## config.mk

```make
export PLATFORM = ihp-sg13g2
export DESIGN_NAME = ram_loader_flat
export DESIGN_NICKNAME = d
export VERILOG_FILES = /design/src/rtl/ram_loader_pkg.sv /design/src/rtl/ram_loader_if.sv /design/src/rtl/ram_loader_sum.sv /design/src/rtl/ram_loader.sv /design/src/flat_wrapper.sv
export SDC_FILE = /design/constraint.sdc
export NUM_CORES = 1
export LEC_CHECK = 0
export BUFFER_PORTS_ARGS = -buffer_cell sg13g2_buf_1
export CAP_MARGIN = 20
export CORE_MARGIN = 24
export CORE_UTILIZATION = 35
export DETAILED_ROUTE_END_ITERATION = 7
export GPL_TIMING_DRIVEN = 0
export PLACE_DENSITY_LB_ADDON = 0.25
export REMOVE_ABC_BUFFERS = 1
export SYNTH_ARGS = -nofsm -noshare
export SYNTH_HDL_FRONTEND = slang
export SYNTH_SLANG_ARGS = --single-unit
```

## constraint.sdc

```tcl
create_clock -name clk -period 1.2 [get_ports clk]
set_input_delay 0.12 -clock clk [delete_from_list [all_inputs] [get_ports clk]]
set_output_delay 0.12 -clock clk [all_outputs]
set_load 0.02 [all_outputs]
```

## src/rtl/ram_loader_pkg.sv

```systemverilog
// ram_loader_pkg
// Shared definitions for the RAM program loader: default geometry of the
// 16x8 program RAM and the loader FSM state encoding.
// Optional feature macro used by the loader: RAM_LOADER_VERIFY_EN.
package ram_loader_pkg;

    localparam int DEPTH_DFLT  = 16;  // words loaded per session
    localparam int ADDR_W_DFLT = 4;   // RAM address width, DEPTH == 2**ADDR_W
    localparam int DATA_W_DFLT = 8;   // RAM word width

    typedef enum logic [2:0] {
        IDLE        = 3'd0,
        LOAD        = 3'd1,
        VERIFY_RD   = 3'd2,
        VERIFY_WAIT = 3'd3,
        DONE        = 3'd4
    } state_t;

endpackage

```

## src/rtl/ram_loader_if.sv

```systemverilog
// ram_loader_if
// Bundles the byte-stream input handshake and the RAM write/read port.
//   master : the loader (consumes the byte stream, drives the RAM port)
//   slave  : the environment (byte source and RAM)
// Signals:
//   in_valid/in_data/in_ready : program byte stream
//   ram_w_en/ram_r_en/ram_addr/ram_w_data : RAM strobes, address, write data
//   ram_r_data : registered RAM read data, valid one cycle after ram_r_en
//
// Handshake: a byte transfers on a rising clock edge where in_valid and
// in_ready are both high. The source holds in_valid/in_data stable until
// that edge; in_ready never depends combinationally on in_valid.
interface ram_loader_if
    import ram_loader_pkg::*;
#(
    parameter int ADDR_W = ADDR_W_DFLT,
    parameter int DATA_W = DATA_W_DFLT
);
    logic              in_valid;
    logic [DATA_W-1:0] in_data;
    logic              in_ready;
    logic              ram_w_en;
    logic              ram_r_en;
    logic [ADDR_W-1:0] ram_addr;
    logic [DATA_W-1:0] ram_w_data;
    logic [DATA_W-1:0] ram_r_data;

    modport master (
        input  in_valid, in_data, ram_r_data,
        output in_ready, ram_w_en, ram_r_en, ram_addr, ram_w_data
    );

    modport slave (
        output in_valid, in_data, ram_r_data,
        input  in_ready, ram_w_en, ram_r_en, ram_addr, ram_w_data
    );

endinterface

```

## src/rtl/ram_loader_sum.sv

```systemverilog
// ram_loader_sum
// Clearable DATA_W-bit modular accumulator (sum wraps modulo 2**DATA_W).
// Ports:
//   clk, rst_n : clock, asynchronous active-low reset
//   clr_i      : clear to zero (has priority over add_i)
//   add_i      : add data_i this cycle
//   data_i     : value to add
//   sum_o      : registered running sum
module ram_loader_sum
    import ram_loader_pkg::*;
#(
    parameter int DATA_W = DATA_W_DFLT
) (
    input  logic              clk,
    input  logic              rst_n,
    input  logic              clr_i,
    input  logic              add_i,
    input  logic [DATA_W-1:0] data_i,
    output logic [DATA_W-1:0] sum_o
);
    logic [DATA_W-1:0] sum_q, sum_d;

    always_comb begin
        sum_d = sum_q;
        if (clr_i) begin
            sum_d = '0;
        end else if (add_i) begin
            sum_d = sum_q + data_i;
        end
    end

    always_ff @(posedge clk or negedge rst_n) begin
        if (!rst_n) begin
            sum_q <= '0;
        end else begin
            sum_q <= sum_d;
        end
    end

    assign sum_o = sum_q;

endmodule

```

## src/rtl/ram_loader.sv

```systemverilog
// ram_loader
// Loads a DEPTH-word program image from a byte stream into the program RAM,
// holding the CPU halted while it owns the RAM. With RAM_LOADER_VERIFY_EN
// defined, the image is read back afterwards and its sum compared with the
// sum taken during loading; a mismatch raises error.
// Ports:
//   clk, rst_n   : clock, asynchronous active-low reset
//   start        : level; begins a session in IDLE or DONE
//   bus          : byte stream + RAM port (ram_loader_if.master)
//   cpu_halt     : high while a session is in progress
//   busy         : session in progress
//   done         : session finished (level, cleared by next accepted start)
//   error        : readback sum mismatch (level, cleared by next start)
//   dbg_state_o  : current FSM state
module ram_loader
    import ram_loader_pkg::*;
#(
    parameter int DEPTH  = DEPTH_DFLT,
    parameter int ADDR_W = ADDR_W_DFLT,
    parameter int DATA_W = DATA_W_DFLT
) (
    input  logic         clk,
    input  logic         rst_n,
    input  logic         start,
    ram_loader_if.master bus,
    output logic         cpu_halt,
    output logic         busy,
    output logic         done,
    output logic         error,
    output state_t       dbg_state_o
);
    // Counter is one bit wider than the address so that reaching DEPTH is a
    // distinct terminal value instead of wrapping back onto address 0.
    localparam logic [ADDR_W:0] CNT_END = (ADDR_W + 1)'(DEPTH);

    state_t            state_q, state_d;
    logic [ADDR_W:0]   count_q, count_d;
    logic              w_en_q, w_en_d;
    logic [ADDR_W-1:0] addr_q, addr_d;
    logic [DATA_W-1:0] wdata_q, wdata_d;
    logic              at_end;

    assign at_end = (count_q == CNT_END);

`ifdef RAM_LOADER_VERIFY_EN
    logic              r_en_q, r_en_d;
    logic              rd_vld_q;
    logic              err_q, err_d;
    logic              start_acc;
    logic [DATA_W-1:0] ck_sum, rs_sum;

    assign start_acc = ((state_q == IDLE) || (state_q == DONE)) && start;
`endif

    always_comb begin
        state_d = state_q;
        count_d = count_q;
        w_en_d  = 1'b0;
        addr_d  = addr_q;
        wdata_d = wdata_q;
`ifdef RAM_LOADER_VERIFY_EN
        r_en_d  = 1'b0;
        err_d   = err_q;
`endif
        case (state_q)
            IDLE, DONE: begin
                if (start) begin
                    state_d = LOAD;
                    count_d = '0;
`ifdef RAM_LOADER_VERIFY_EN
                    err_d   = 1'b0;
`endif
                end
            end
            LOAD: begin
                // The cycle spent at the terminal count lets the final
                // write strobe reach the RAM before the session moves on.
                if (at_end) begin
                    count_d = '0;
`ifdef RAM_LOADER_VERIFY_EN
                    state_d = VERIFY_RD;
`else
                    state_d = DONE;
`endif
                end else if (bus.in_valid) begin
                    w_en_d  = 1'b1;
                    addr_d  = count_q[ADDR_W-1:0];
                    wdata_d = bus.in_data;
                    count_d = count_q + 1'b1;
                end
            end
`ifdef RAM_LOADER_VERIFY_EN
            VERIFY_RD: begin
                if (at_end) begin
                    state_d = VERIFY_WAIT;
                end else begin
                    r_en_d  = 1'b1;
                    addr_d  = count_q[ADDR_W-1:0];
                    count_d = count_q + 1'b1;
                end
            end
            VERIFY_WAIT: begin
                // Last read word is on ram_r_data now; fold it in directly.
                err_d   = ((rs_sum + bus.ram_r_data) != ck_sum);
                state_d = DONE;
            end
`endif
            default: state_d = IDLE;
        endcase
    end

    always_ff @(posedge clk or negedge rst_n) begin
        if (!rst_n) begin
            state_q <= IDLE;
            count_q <= '0;
            w_en_q  <= 1'b0;
            addr_q  <= '0;
            wdata_q <= '0;
        end else begin
            state_q <= state_d;
            count_q <= count_d;
            w_en_q  <= w_en_d;
            addr_q  <= addr_d;
            wdata_q <= wdata_d;
        end
    end

`ifdef RAM_LOADER_VERIFY_EN
    always_ff @(posedge clk or negedge rst_n) begin
        if (!rst_n) begin
            r_en_q   <= 1'b0;
            rd_vld_q <= 1'b0;
            err_q    <= 1'b0;
        end else begin
            r_en_q   <= r_en_d;
            rd_vld_q <= r_en_q;  // RAM returns data the cycle after the strobe
            err_q    <= err_d;
        end
    end

    ram_loader_sum #(.DATA_W(DATA_W)) u_checksum (
        .clk    (clk),
        .rst_n  (rst_n),
        .clr_i  (start_acc),
        .add_i  (w_en_d),
        .data_i (bus.in_data),
        .sum_o  (ck_sum)
    );

    ram_loader_sum #(.DATA_W(DATA_W)) u_readsum (
        .clk    (clk),
        .rst_n  (rst_n),
        .clr_i  (start_acc),
        .add_i  (rd_vld_q),
        .data_i (bus.ram_r_data),
        .sum_o  (rs_sum)
    );

    assign bus.ram_r_en = r_en_q;
    assign error        = err_q;
`else
    logic unused_r_data;
    assign unused_r_data = ^bus.ram_r_data;
    assign bus.ram_r_en  = 1'b0;
    assign error         = 1'b0;
`endif

    assign bus.in_ready   = (state_q == LOAD) && !at_end;
    assign bus.ram_w_en   = w_en_q;
    assign bus.ram_addr   = addr_q;
    assign bus.ram_w_data = wdata_q;
    assign busy           = (state_q == LOAD) || (state_q == VERIFY_RD) ||
                            (state_q == VERIFY_WAIT);
    assign cpu_halt       = busy;
    assign done           = (state_q == DONE);
    assign dbg_state_o    = state_q;

endmodule

```

## src/flat_wrapper.sv

```systemverilog
// flat-port wrapper written by rule: the top's interface ports become plain ports
module ram_loader_flat import ram_loader_pkg::*;
#(
    parameter int DEPTH  = DEPTH_DFLT,
    parameter int ADDR_W = ADDR_W_DFLT,
    parameter int DATA_W = DATA_W_DFLT
)
  (clk, rst_n, start, cpu_halt, busy, done, error, dbg_state_o, bus_in_valid, bus_in_data, bus_ram_r_data, bus_in_ready, bus_ram_w_en, bus_ram_r_en, bus_ram_addr, bus_ram_w_data);
  ram_loader_if #(.ADDR_W(ADDR_W), .DATA_W(DATA_W)) bus_i ();
  input  logic clk;
  input  logic rst_n;
  input  logic start;
  output logic cpu_halt;
  output logic busy;
  output logic done;
  output logic error;
  output state_t dbg_state_o;
  input wire logic [$bits(bus_i.in_valid)-1:0] bus_in_valid;
  input wire logic [$bits(bus_i.in_data)-1:0] bus_in_data;
  input wire logic [$bits(bus_i.ram_r_data)-1:0] bus_ram_r_data;
  output wire logic [$bits(bus_i.in_ready)-1:0] bus_in_ready;
  output wire logic [$bits(bus_i.ram_w_en)-1:0] bus_ram_w_en;
  output wire logic [$bits(bus_i.ram_r_en)-1:0] bus_ram_r_en;
  output wire logic [$bits(bus_i.ram_addr)-1:0] bus_ram_addr;
  output wire logic [$bits(bus_i.ram_w_data)-1:0] bus_ram_w_data;
  assign bus_i.in_valid = bus_in_valid;
  assign bus_i.in_data = bus_in_data;
  assign bus_i.ram_r_data = bus_ram_r_data;
  assign bus_in_ready = bus_i.in_ready;
  assign bus_ram_w_en = bus_i.ram_w_en;
  assign bus_ram_r_en = bus_i.ram_r_en;
  assign bus_ram_addr = bus_i.ram_addr;
  assign bus_ram_w_data = bus_i.ram_w_data;
  ram_loader #(.DEPTH(DEPTH), .ADDR_W(ADDR_W), .DATA_W(DATA_W)) u_core (.clk(clk), .rst_n(rst_n), .start(start), .bus(bus_i), .cpu_halt(cpu_halt), .busy(busy), .done(done), .error(error), .dbg_state_o(dbg_state_o));
endmodule
```

# After elaboration in Yosys (flattened, before gate mapping)
# Cells that the tools add are included.
totals:
  regBits: 21
  inputBits: 20
  out_inout_bits: 22
  wordCells: 35
classes:
  n_addsub: 1
  n_eq_ne: 8
  mux: 10
  bitwise_logic: 1
  reduce_logical: 10
op_table:
  columns: ["operator", "count"]
  rows:
  - ["2-to-1 mux 5 bit", 3]
  - ["case mux 5 bit (2 select lines)", 1]
  - ["== test 3 x 2 -> 1 bit (second input constant)", 2]
  - ["2-to-1 mux 3 bit", 2]
  - ["case mux 3 bit (2 select lines)", 1]
  - ["AND reduction 3 bit", 2]
  - ["adder 5 x 1 -> 5 bit (second input constant)", 1]
  - ["== test 5 bit (second input constant)", 1]
  - ["== test 3 x 1 -> 1 bit (second input constant)", 1]
  - ["== test 3 bit (second input constant)", 1]
  - ["logical NOT 3 bit", 1]
  - ["2-to-1 mux 1 bit", 3]
  - ["inequality test 3 x 2 -> 1 bit (second input constant)", 1]
  - ["logical OR 1 bit", 2]
  - ["inequality test 2 x 1 -> 1 bit (second input constant)", 1]
  - ["inequality test 2 bit (second input constant)", 1]
  - ["AND reduction 2 bit", 1]
  - ["nonzero test 2 bit", 1]
  - ["OR reduction 2 bit", 1]
  - ["logical AND 1 bit", 1]
  - ["logical NOT 1 bit", 1]
  - ["inverter 1 bit", 1]

# Longest topological paths before layout
# Gate-level depths: netlist of the first run.
depth:
  depth_word: 4
  depth_mapped: 5

# Least setup slack after synthesis of the first run
# Ideal clock, no wire load.
synth_timing:
  kind: "reg-to-reg"
  from: "register u_core.state_q[0], in the netlist u_core.dbg_state_o[0]"
  to: "register u_core.addr_q[1], in the netlist u_core.bus.ram_addr[1]"
  setup_time_ns: 0.122
  arrival_time_ns: 0.871
  required_time_ns: 1.078
  slack_ns: 0.207
  path_stages_with_launch: 6
  n_path_buf: 2
  synth_period_minus_slack_ns: 0.993
  cell_sequence: "dfrbpq_1 -> nand3b_1 -> buf_1 -> a21oi_2 -> buf_8 -> mux2_1"
synth_between:
  elab_chain_len: 2
synth_lines:
  columns: ["item", "line_no", "rtl"]
  rows:
  - ["start, declared", "ram_loader.sv:36", "state_t state_q, state_d;"]
  - ["start signal, assigned", "ram_loader.sv:120", "state_q <= state_d;"]
  - ["== test 3 x 1 -> 1 bit", "ram_loader.sv:65", "case (state_q)"]
  - ["AND reduction 3 bit (no line)", null, null]
  - ["end signal, assigned", "ram_loader.sv:123", "addr_q <= addr_d;"]
  - ["end, declared", "ram_loader.sv:39", "logic [ADDR_W-1:0] addr_q, addr_d;"]
# No other way between the ends.
# A chain may end at the register's enable or synchronous reset.

# Final worst setup path of the first run
layout_timing:
  from: "register u_core.count_q[1]"
  to: "register u_core.wdata_q[2], in the netlist u_core.bus.ram_w_data[2]"
layout_between:
  elab_chain_len: 3
layout_lines:
  columns: ["item", "line_no", "rtl"]
  rows:
  - ["start, declared", "ram_loader.sv:37", "logic [ADDR_W:0] count_q, count_d;"]
  - ["start signal, assigned", "ram_loader.sv:121", "count_q <= count_d;"]
  - ["== test 5 bit", "ram_loader.sv:43", "assign at_end = (count_q == CNT_END);"]
  - ["inverter 1 bit (no line)", null, null]
  - ["AND reduction 3 bit (no line)", null, null]
  - ["end signal, assigned", "ram_loader.sv:124", "wdata_q <= wdata_d;"]
  - ["end, declared", "ram_loader.sv:40", "logic [DATA_W-1:0] wdata_q, wdata_d;"]
# No other way between the ends.

==> key figures, run 1 <==
Status
  – Outcome: finished, final reports clean

Critical path
  – Crit path launch: u_core.count_q[1]$_DFFE_PN0P_
  – Crit-path max FO: 8
  – Worst Setup Start Kind: flop
  – CP arrival: 1.18 ns
  – CP Depth: 4
  – R2r startpoint: u_core.count_q[1]$_DFFE_PN0P_
  – Crit-path leading delay family: flip-flops
  – WS Path Type: flop to flop
  – Setup crit end kind: flop
  – Worst path slowest cell: dfrbpq_1
  – CP cell instances: nor4_2 -> a21oi_2 -> buf_1 -> mux2_2
  – Crit path to: u_core.bus.ram_w_data[2]$_DFFE_PN0P_
  – Cell count of the worst reg-to-reg path: 4
  – Max stage delay on crit path: roughly 0.26 ns
  – Reg2reg end: u_core.bus.ram_w_data[2]$_DFFE_PN0P_
  – WP buf/inv: 1
  – CP required: between 1 and 1.5 ns
  – R2R Setup Slk: between 0.08 and 0.09 ns

Floorplanning
  – Core box area: 4320 um2
  – # IOs: 42
  – Die W: 115 um
  – Die area: 13300 um2
  – Num rows: 17
  – Starting Density: between 30% and 40%
  – N_taps: 0
  – DIE HEIGHT: between 100 and 150 um

Logic synthesis
  – Top cell type's share of synthesized area: 61.8%
  – Number of synthesized register bits: 20
  – Simple-Gate Fraction of Synth Area: 11.8%
  – Ys Warns: 1
  – Largest family of logic cells by synthesized area: multiplexers
  – Post-synthesis compound-gate area fraction: 7.21%
  – Multiplexer share of the synthesized area: 14.3%
  – XOR/XNOR Fraction of Synth Area: 0%
  – Primary FF master, synth: dfrbpq_1
  – Area leader, netlist: dfrbpq_1
  – Most frequent cells after synthesis: 20 x dfrbpq_1, 7 x mux2_1, 5 x buf_1, 5 x mux2_2, 5 x o21ai_1
  – Post-Syn Instances: 70
  – Sequential share of the synthesized area: between 60% and 70%
  – Most common cell in the netlist: dfrbpq_1
  – Distinct cells, synth: 22
  – Synth Cell Area: 1590 um2
  – Syn avg cell area: between 20 and 25 um2
  – Synth top area cells: dfrbpq_1 62%, mux2_1 8.0%, mux2_2 6.3%

Pwr
  – Leak: approximately 160 nW
  – Sw power: approximately 0.6 mW
  – Comb pwr share: 29.0%
  – Internal: 1.58 mW
  – Switch share: 27.3%
  – PwrDens: 1160 nW/um2
  – Clk pwr share: 9.7%
  – Sequential share of power: 61.3%
  – Worst VDD drop: between 6000 and 7000 uV

Clock tree
  – CTS tree: built
  – Clk sinks: 20
  – Clock Tree Buf Depth: 2
  – Clock-pin slew of the registers on the worst-case setup and hold paths: 0.05 ns
  – Max H-tree Level: 2
  – Number of buffers created by CTS: 5
  – Root buf cell: buf_2
  – Worst-Skew Late Latency: 0.18 ns

Place
  – Port buffer count: 30
  – Post-DP HPWL: roughly 2400 um
  – Post-Place Setup Slack: 0.0384 ns
  – GPL Wtd Cong: around 0.5
  – Dpl cells: just over 100

Global routing
  – Total congestion overflow: 0
  – First-pass GRT wire length: between 4000 and 5000 um
  – Vias in the first global route: about 670
  – Antenna violations before repair: 0
  – Total global-route track usage: 3.18%
  – Largest net degree at the start of global routing: 9

Route
  – Wire length on Metal3: between 1500 and 2000 um
  – WL/cell: 27.2 um
  – Wl on Metal2: 1370 um
  – 1st-pass router iterations: 4
  – Drt total wl: 2970 um
  – DRC: 0
  – Drt initial violations: 33
  – Total number of vias: 621
  – Post-route ant nets: 0
  – Metal4 WL: 15 um
  – Vias/cell: about 5.7

STA
  – Skew final: 0.00130 ns
  – Max transition margin: 90.8%
  – Final Max Tran Viols: 0
  – Fin crit share: between 90% and 100%
  – FMAX: ~0.9 GHz
  – Final Setup Violations: 0
  – Max-fanout violation count: 0
  – Fin. Hold Viols: 0
  – Least-Margin Pin Slew: ~0.23 ns
  – Tmin final: 1.11 ns
  – Setup ws final: 0.0877 ns
  – Setup TNS Final: 0 ns
  – RSZ-0062 raised after global routing: false

Layout
  – Fin util: between 40 and 50%
  – Share of cells above drive strength 1: 11.9%
  – Nets: 131
  – P&R area growth vs syn: 17.8%
  – Antenna Cells: 0
  – Fillers: 264
  – Non-Filler Instances: 109

Min path
  – Hold Path Class: input pin to flop
  – Hold Crit Start: bus_in_data[1]

Flow run
  – Max-Cap Viols: 0
## cell type report
class                      instances  area, um2  area share [%]
clock buffer                       5       45.4            2.43
inverter                           2       10.9           0.583
multi-input combinational         41        528            28.3
sequential                        20        980            52.4
tie                                3       21.8            1.17
timing repair buffer              38        283            15.1
## worst min-delay path by stage
stage,depth (start not counted),end,slack (ns)
detailed placement,2,u_core.bus.ram_addr[0]$_DFFE_PN0P_,0.29
floorplan,0,u_core.bus.ram_addr[0]$_DFFE_PN0P_,0.22
global route,2,u_core.bus.ram_w_data[1]$_DFFE_PN0P_,0.10
finish,2,u_core.bus.ram_w_data[1]$_DFFE_PN0P_,0.12
CTS,2,u_core.bus.ram_w_data[1]$_DFFE_PN0P_,0.12
global placement,2,u_core.bus.ram_addr[0]$_DFFE_PN0P_,0.29
## power by group through the flow
stage,sequential [mW],clock [mW],combinational (mW)
final,1.33,0.210,0.630
after global routing,1.35,0.252,0.695
after CTS,1.33,0.221,0.630
after detailed placement,1.35,0,0.625
after global placement,1.34,0,0.617
after floorplan,1.42,0,0.326
## layer usage
| metal | GRT usage, % | vias up | part of all wire [%] |
|---|---|---|---|
| Metal1 | - | 334 | - |
| Metal5 | 0 | - | 0 |
| Metal3 | 5.77 | 4 | 53 |
| Metal4 | 0 | 0 | 0.51 |
| Metal2 | 7.07 | 283 | 46 |
## cells by family (layout without fill, tap and decap cells)
kind of cell	count (synthesis)	in the layout
and+or+nand+nor	18	18
DFF	20	20
muxes	12	12
buffers and inverters	8	45
other	1	3
AOI/OAI and AO/OA	11	11
## metrics by stage
stage	hold slack, ns	cell area, um2	total power, mW
finish	0.123	1870	2.17
global route	0.103	1870	2.30
CTS	0.121	1840	2.18
detailed placement	0.295	1790	1.97
global placement	0.292	1760	1.95
floorplan	0.217	1540	1.75
## state kept, by name, summed over array words and instances (netlist names)
register	cells
u_core.bus.ram_addr	4
u_core.bus.ram_w_en	1
u_core.dbg_state_o	2
u_core.bus.ram_w_data	8
u_core.count_q	5
## timing repair
item,4_1_cts,5_1_grt
setup buffers,0,3
hold endpoints to repair,0,0
hold buffers,0,0
gates resized for setup,0,0
setup endpoints to repair,0,12
## cells in the final DEF (no fill, tap or decap)
master,n
a21o_1,2
a21oi_1,2
a21oi_2,1
a22oi_1,1
and2_1,1
buf_1,37
buf_2,5
buf_4,1
dfrbpq_1,20
inv_1,2
mux2_1,7
mux2_2,5
nand2_1,1
nand2b_1,4
nand3_1,4
nand3b_1,2
nand4_1,1
nor2b_1,2
nor3_1,1
nor4_2,1
o21ai_1,5
or3_1,1
tielo,3
No activity file was read; power rests on OpenSTA's default activity.
==> run 2: changes to the inputs <==
--- a/config.mk
+++ b/config.mk
@@ -5,13 +5,13 @@
 export SDC_FILE = /design/constraint.sdc
 export NUM_CORES = 1
 export LEC_CHECK = 0
-export BUFFER_PORTS_ARGS = -buffer_cell sg13g2_buf_1
+export BUFFER_PORTS_ARGS = -buffer_cell sg13g2_buf_2
 export CAP_MARGIN = 20
 export CORE_MARGIN = 24
-export CORE_UTILIZATION = 35
+export CORE_UTILIZATION = 30
 export DETAILED_ROUTE_END_ITERATION = 7
 export GPL_TIMING_DRIVEN = 0
-export PLACE_DENSITY_LB_ADDON = 0.25
+export PLACE_DENSITY = 0.58
 export REMOVE_ABC_BUFFERS = 1
 export SYNTH_ARGS = -nofsm -noshare
 export SYNTH_HDL_FRONTEND = slang
==> run 2 against run 1 <==
Against the previous run:
- maximum frequency grew 1.3%
- combinational power increased by 4.8%
- sequential share of layout area shrank 1.6 points
- clock power grew 41%
- count of clock-buffer cells in the layout unchanged
- setup slack better by 0.014 ns
- critical path depth is the same
- die area grew 9.6%
- sequential power is essentially flat
- core utilization decreased by 4.2 points
- highest routed layer unchanged
==> key figures, run 2 (same netlist as run 1, synthesis figures left out) <==
Critical path
  – Crit path launch: u_core.count_q[1]$_DFFE_PN0P_
  – CP arrival: about 1.2 ns
  – WS Path Type: flop to flop
  – Reg2reg end: u_core.bus.ram_w_data[3]$_DFFE_PN0P_
  – Worst Setup Start Kind: flop
  – R2R Setup Slk: 0.10 ns
  – Setup crit end kind: flop
  – Crit path to: u_core.bus.ram_w_data[3]$_DFFE_PN0P_
  – Cell count of the worst reg-to-reg path: 4
  – R2r startpoint: u_core.count_q[1]$_DFFE_PN0P_
  – Crit-path max FO: 8
  – CP required: 1.27 ns

Place
  – Dpl cells: roughly 100
  – Port buffer count: 30
  – Post-DP HPWL: 2350 um
  – GPL Wtd Cong: 0.489
  – Post-Place Setup Slack: 0.0548 ns
  – Post-DP Area: 1850 um2

Route
  – DRC: 0
  – Drt initial violations: 36
  – Vias/cell: 5.70
  – WL/cell: 27.6 um
  – 1st-pass router iterations: 4
  – Total number of vias: 610
  – Drt total wl: 2950 um
  – Post-route ant nets: 0

Floorplanning
  – Num rows: 18
  – Die W: 121 um
  – Starting Density: 32.2%
  – DIE HEIGHT: 121 um
  – Core box area: 4930 um2
  – Die area: 14600 um2
  – # IOs: 42
  – N_taps: 0

Pwr
  – Worst VDD drop: ~4500 uV
  – Pwr Total: 2.29 mW
  – Leak: 199 nW
  – PwrDens: 1190 nW/um2

STA
  – FMAX: 0.911 GHz
  – Fin. Hold Viols: 0
  – Max transition margin: 90.9%
  – Final Max Tran Viols: 0
  – Final hold slack: between 0.1 and 0.15 ns
  – Setup ws final: 0.102 ns
  – Tmin final: 1.10 ns
  – Least-Margin Pin Slew: 0.229 ns
  – Fin crit share: 91.5%
  – RSZ-0062 raised after global routing: false
  – Setup TNS Final: 0 ns
  – Max-fanout violation count: 0
  – Skew final: 0.00408 ns
  – Final Setup Violations: 0

Clock tree
  – Clk sinks: 20
  – Clock-pin slew of the registers on the worst-case setup and hold paths: about 0.04 ns
  – CTS tree: built
  – Number of buffers created by CTS: 5
  – Root buf cell: buf_4
  – Worst-Skew Late Latency: 0.19 ns
  – Max H-tree Level: 2
  – Post-CTS resize count: 0
  – Clock Tree Buf Depth: 2

Global routing
  – Vias in the first global route: 643
  – Total congestion overflow: 0
  – Largest net degree at the start of global routing: 9
  – Total global-route track usage: 2.94%
  – Antenna violations before repair: 0
  – First-pass GRT wire length: 4490 um

Layout
  – Nets: 129
  – Antenna Cells: 0
  – Commonest non-fill, non-tap cell in the layout: buf_2
  – Fillers: 301
  – Share of cells above drive strength 1: 39.3%
  – Non-Filler Instances: 107
  – Most frequent cells in the layout: 30 x buf_2, 20 x dfrbpq_1, 7 x mux2_1, 6 x buf_1
  – Fin util: 39.1%
  – P&R area growth vs syn: 21.6%
  – Max FFs per register: 8
  – Design area: 1930 um2

Min path
  – Hold Path Class: input pin to flop

Flow run
  – Max-Cap Viols: 0

Status
  – Outcome: finished, final reports clean
-- run 2: cell count changes in the layout (fill, tap and decap cells not counted) --
cell   delta
buf_2    +25
buf_1    -31
buf_4     +4
-- run 2: how the worst min path moves through the flow --
| stage | start | to | cells after the start |
|---|---|---|---|
| finish | bus_in_data[1] | u_core.bus.ram_w_data[1]$_DFFE_PN0P_ | 2 |
| global route | bus_in_data[7] | u_core.bus.ram_w_data[7]$_DFFE_PN0P_ | 2 |
| CTS | bus_in_data[1] | u_core.bus.ram_w_data[1]$_DFFE_PN0P_ | 2 |
| detailed placement | u_core.bus.ram_addr[0]$_DFFE_PN0P_ | u_core.bus.ram_addr[0]$_DFFE_PN0P_ | 2 |
| global placement | u_core.bus.ram_addr[0]$_DFFE_PN0P_ | u_core.bus.ram_addr[0]$_DFFE_PN0P_ | 2 |
| floorplan | rst_n | u_core.bus.ram_addr[0]$_DFFE_PN0P_ | 0 |
-- run 2: power breakdown --
group          total, mW  switching (mW)  internal, mW
Combinational      0.660           0.340         0.320
Sequential          1.34           0.122          1.22
Clock              0.297           0.144         0.153
-- run 2: timing repair --
action                                  CTS  global route
hold buffers                              0             0
endpoints found under the setup margin    0             5
setup buffers                             0             1
endpoints found under the hold margin     0             0
-- run 2: cell type report --
| type | count | area [um2] | share of cell area [%] |
|---|---|---|---|
| flip-flops and latches | 20 | 980 | 50.8 |
| multi-input cells | 41 | 528 | 27.4 |
| repair buffers | 36 | 316 | 16.4 |
| clock buffers | 5 | 72.6 | 3.76 |
| tie cells | 3 | 21.8 | 1.13 |
| inverters | 2 | 10.9 | 0.564 |
-- run 2: metal layers --
layer | GRT usage, % | up-vias | routed length, um
Metal1 | - | 331 | -
Metal2 | 6.99 | 277 | 1520
Metal3 | 5.00 | 2 | 1430
Metal4 | 0 | 0 | 9
Metal5 | 0 | - | 0
-- run 2: critical path: stages, from the launching register on --
cell and delay, ns:
dfrbpq_1 0.24, nor4_2 0.25, a21oi_2 0.11, buf_1 0.18
mux2_2 0.19
==> run 3: changes to the inputs <==
==> constraint.sdc (replaced) <==
create_clock -name clk -period 1.2 [get_ports clk]
set_input_delay 0 -clock clk [delete_from_list [all_inputs] [get_ports clk]]
set_output_delay 0 -clock clk [all_outputs]
set_load 0.02 [all_outputs]
==> run 3 against run 2 <==
Against the previous run:
- sequential power barely moved
- non-clock buffer count rose by 1
- sequential share of layout area fell by 0.43 points
- worst hold slack got worse by 0.12 ns
- largest cell class unchanged
- largest power group unchanged
==> key figures, run 3 (same netlist as run 1, synthesis figures left out) <==
Status
  – Outcome: finished, final reports clean

Global routing
  – Total congestion overflow: 0
  – First-pass GRT wire length: between 4000 and 5000 um
  – Largest net degree at the start of global routing: 9
  – Vias in the first global route: 643
  – Antenna violations before repair: 0
  – Total global-route track usage: 2.94%

STA
  – Skew final: 0.00408 ns
  – Least-Margin Pin Slew: 0.229 ns
  – Tmin final: 1.10 ns
  – Max transition margin: between 90% and 100%
  – FMAX: 0.911 GHz
  – Final Setup Violations: 0
  – Fin crit share: 91.5%
  – Final hold slack: approximately 0.0048 ns
  – Fin. Hold Viols: 0
  – Setup TNS Final: 0 ns
  – RSZ-0062 raised after global routing: false
  – Final Max Tran Viols: 0
  – Max-fanout violation count: 0

Floorplanning
  – Num rows: 18
  – # IOs: 42
  – Core box area: 4930 um2
  – N_taps: 0
  – Die area: 14600 um2
  – DIE HEIGHT: approximately 120 um
  – Starting Density: 32.2%
  – Die W: 121 um

Min path
  – Hold path cells: 2
  – Hold Path Class: input pin to flop

Critical path
  – CP arrival: between 1 and 1.5 ns
  – Crit-path leading delay family: simple AND/OR/NAND/NOR gates
  – Worst path slowest cell: nor4_2
  – Worst Setup Start Kind: flop
  – Crit-path max FO: 8
  – WS Path Type: flop to flop
  – Setup crit end kind: flop
  – CP Depth: 4
  – CP cell instances: nor4_2 -> a21oi_2 -> buf_1 -> mux2_2
  – CP required: 1.27 ns
  – Max stage delay on crit path: around 0.25 ns
  – WP buf/inv: 1
  – Cell count of the worst reg-to-reg path: 4

Clock tree
  – CTS tree: built
  – Clock Tree Buf Depth: 2
  – Root buf cell: buf_4
  – Number of buffers created by CTS: 5
  – Worst-Skew Late Latency: 0.19 ns
  – Clk sinks: 20
  – Max H-tree Level: 2
  – Clock-pin slew of the registers on the worst-case setup and hold paths: 0.04 ns

Layout
  – P&R area growth vs syn: 22.7%
  – Max FFs per register: 8
  – Most frequent cells in the layout: 30 x buf_2, 20 x dfrbpq_1, 7 x mux2_1, 6 x buf_1
  – Antenna Cells: 0
  – Non-Filler Instances: 108
  – Share of cells above drive strength 1: approximately two fifths
  – Design area: 1950 um2
  – Commonest non-fill, non-tap cell in the layout: buf_2
  – Nets: 130

Route
  – WL/cell: between 20 and 30 um
  – Total number of vias: a little over 600
  – Vias/cell: between 5 and 6
  – Wl on Metal2: 1520 um
  – Metal4 WL: 9 um
  – 1st-pass router iterations: 4
  – Wire length on Metal3: 1430 um
  – Post-route ant nets: 0
  – Highest routed layer: Metal4
  – Drt total wl: 2960 um
  – DRC: 0
  – Drt initial violations: 37

Place
  – GPL Wtd Cong: 0.489
  – Dpl cells: 101
  – Post-DP HPWL: between 2000 and 2500 um
  – Port buffer count: 30
  – Post-DP Area: 1850 um2

Pwr
  – PwrDens: 1180 nW/um2
  – Worst VDD drop: 4500 uV
  – Leak: just under 200 nW

Flow run
  – Max-Cap Viols: 0
-- run 3: cell count changes in the layout (fill, tap and decap cells not counted) --
cell           before  now
dlygate4sd3_1       0    1
-- run 3: through the flow --
step	power, mW	setup slack [ns]	util, %
after floorplan	1.75	0.0823	-
after global placement	2.01	-0.0264	36.8
after detailed placement	2.02	0.0548	37.5
after CTS	2.32	0.0511	39.0
after global routing	2.43	0.0236	39.4
final	2.30	0.102	39.4
-- run 3: layer usage --
metal / vias to the layer above / GRT usage, %
Metal1: 333 / -
Metal2: 279 / 6.99
Metal3: 2 / 5.00
Metal4: 0 / 0
Metal5: - / 0
-- run 3: worst paths after layout --
kind | startpoint | to | slack (ns)
min in group asynchronous | rst_n | u_core.count_q[2]$_DFFE_PN0P_ | 0.14
hold reg to reg | u_core.bus.ram_addr[0]$_DFFE_PN0P_ | u_core.bus.ram_addr[0]$_DFFE_PN0P_ | 0.31
hold / removal | bus_in_data[1] | u_core.bus.ram_w_data[1]$_DFFE_PN0P_ | 0.005
setup / recovery | u_core.count_q[1]$_DFFE_PN0P_ | u_core.bus.ram_w_data[3]$_DFFE_PN0P_ | 0.10
setup reg to reg | u_core.count_q[1]$_DFFE_PN0P_ | u_core.bus.ram_w_data[3]$_DFFE_PN0P_ | 0.10
max in group asynchronous | rst_n | u_core.bus.ram_w_data[3]$_DFFE_PN0P_ | 0.76
-- run 3: report_power, final --
| group | switching, mW | internal (mW) |
|---|---|---|
| clock network | 0.144 | 0.153 |
| registers | 0.122 | 1.22 |
| logic | 0.340 | 0.321 |
| total | 0.606 | 1.69 |
-- run 3: repair_timing --
item,CTS,global route
endpoints found under the hold margin,0,1
setup buffers,0,1
gates resized for setup,0,0
hold buffers,0,1
setup endpoints to repair,0,5
-- run 3: final cells by class --
type	count	area [um2]
clock buffer	5	72.6
sequential	20	980
tie	3	21.8
fill	300	2990
inverter	2	10.9
multi-input combinational	41	528
timing repair buffer	37	332
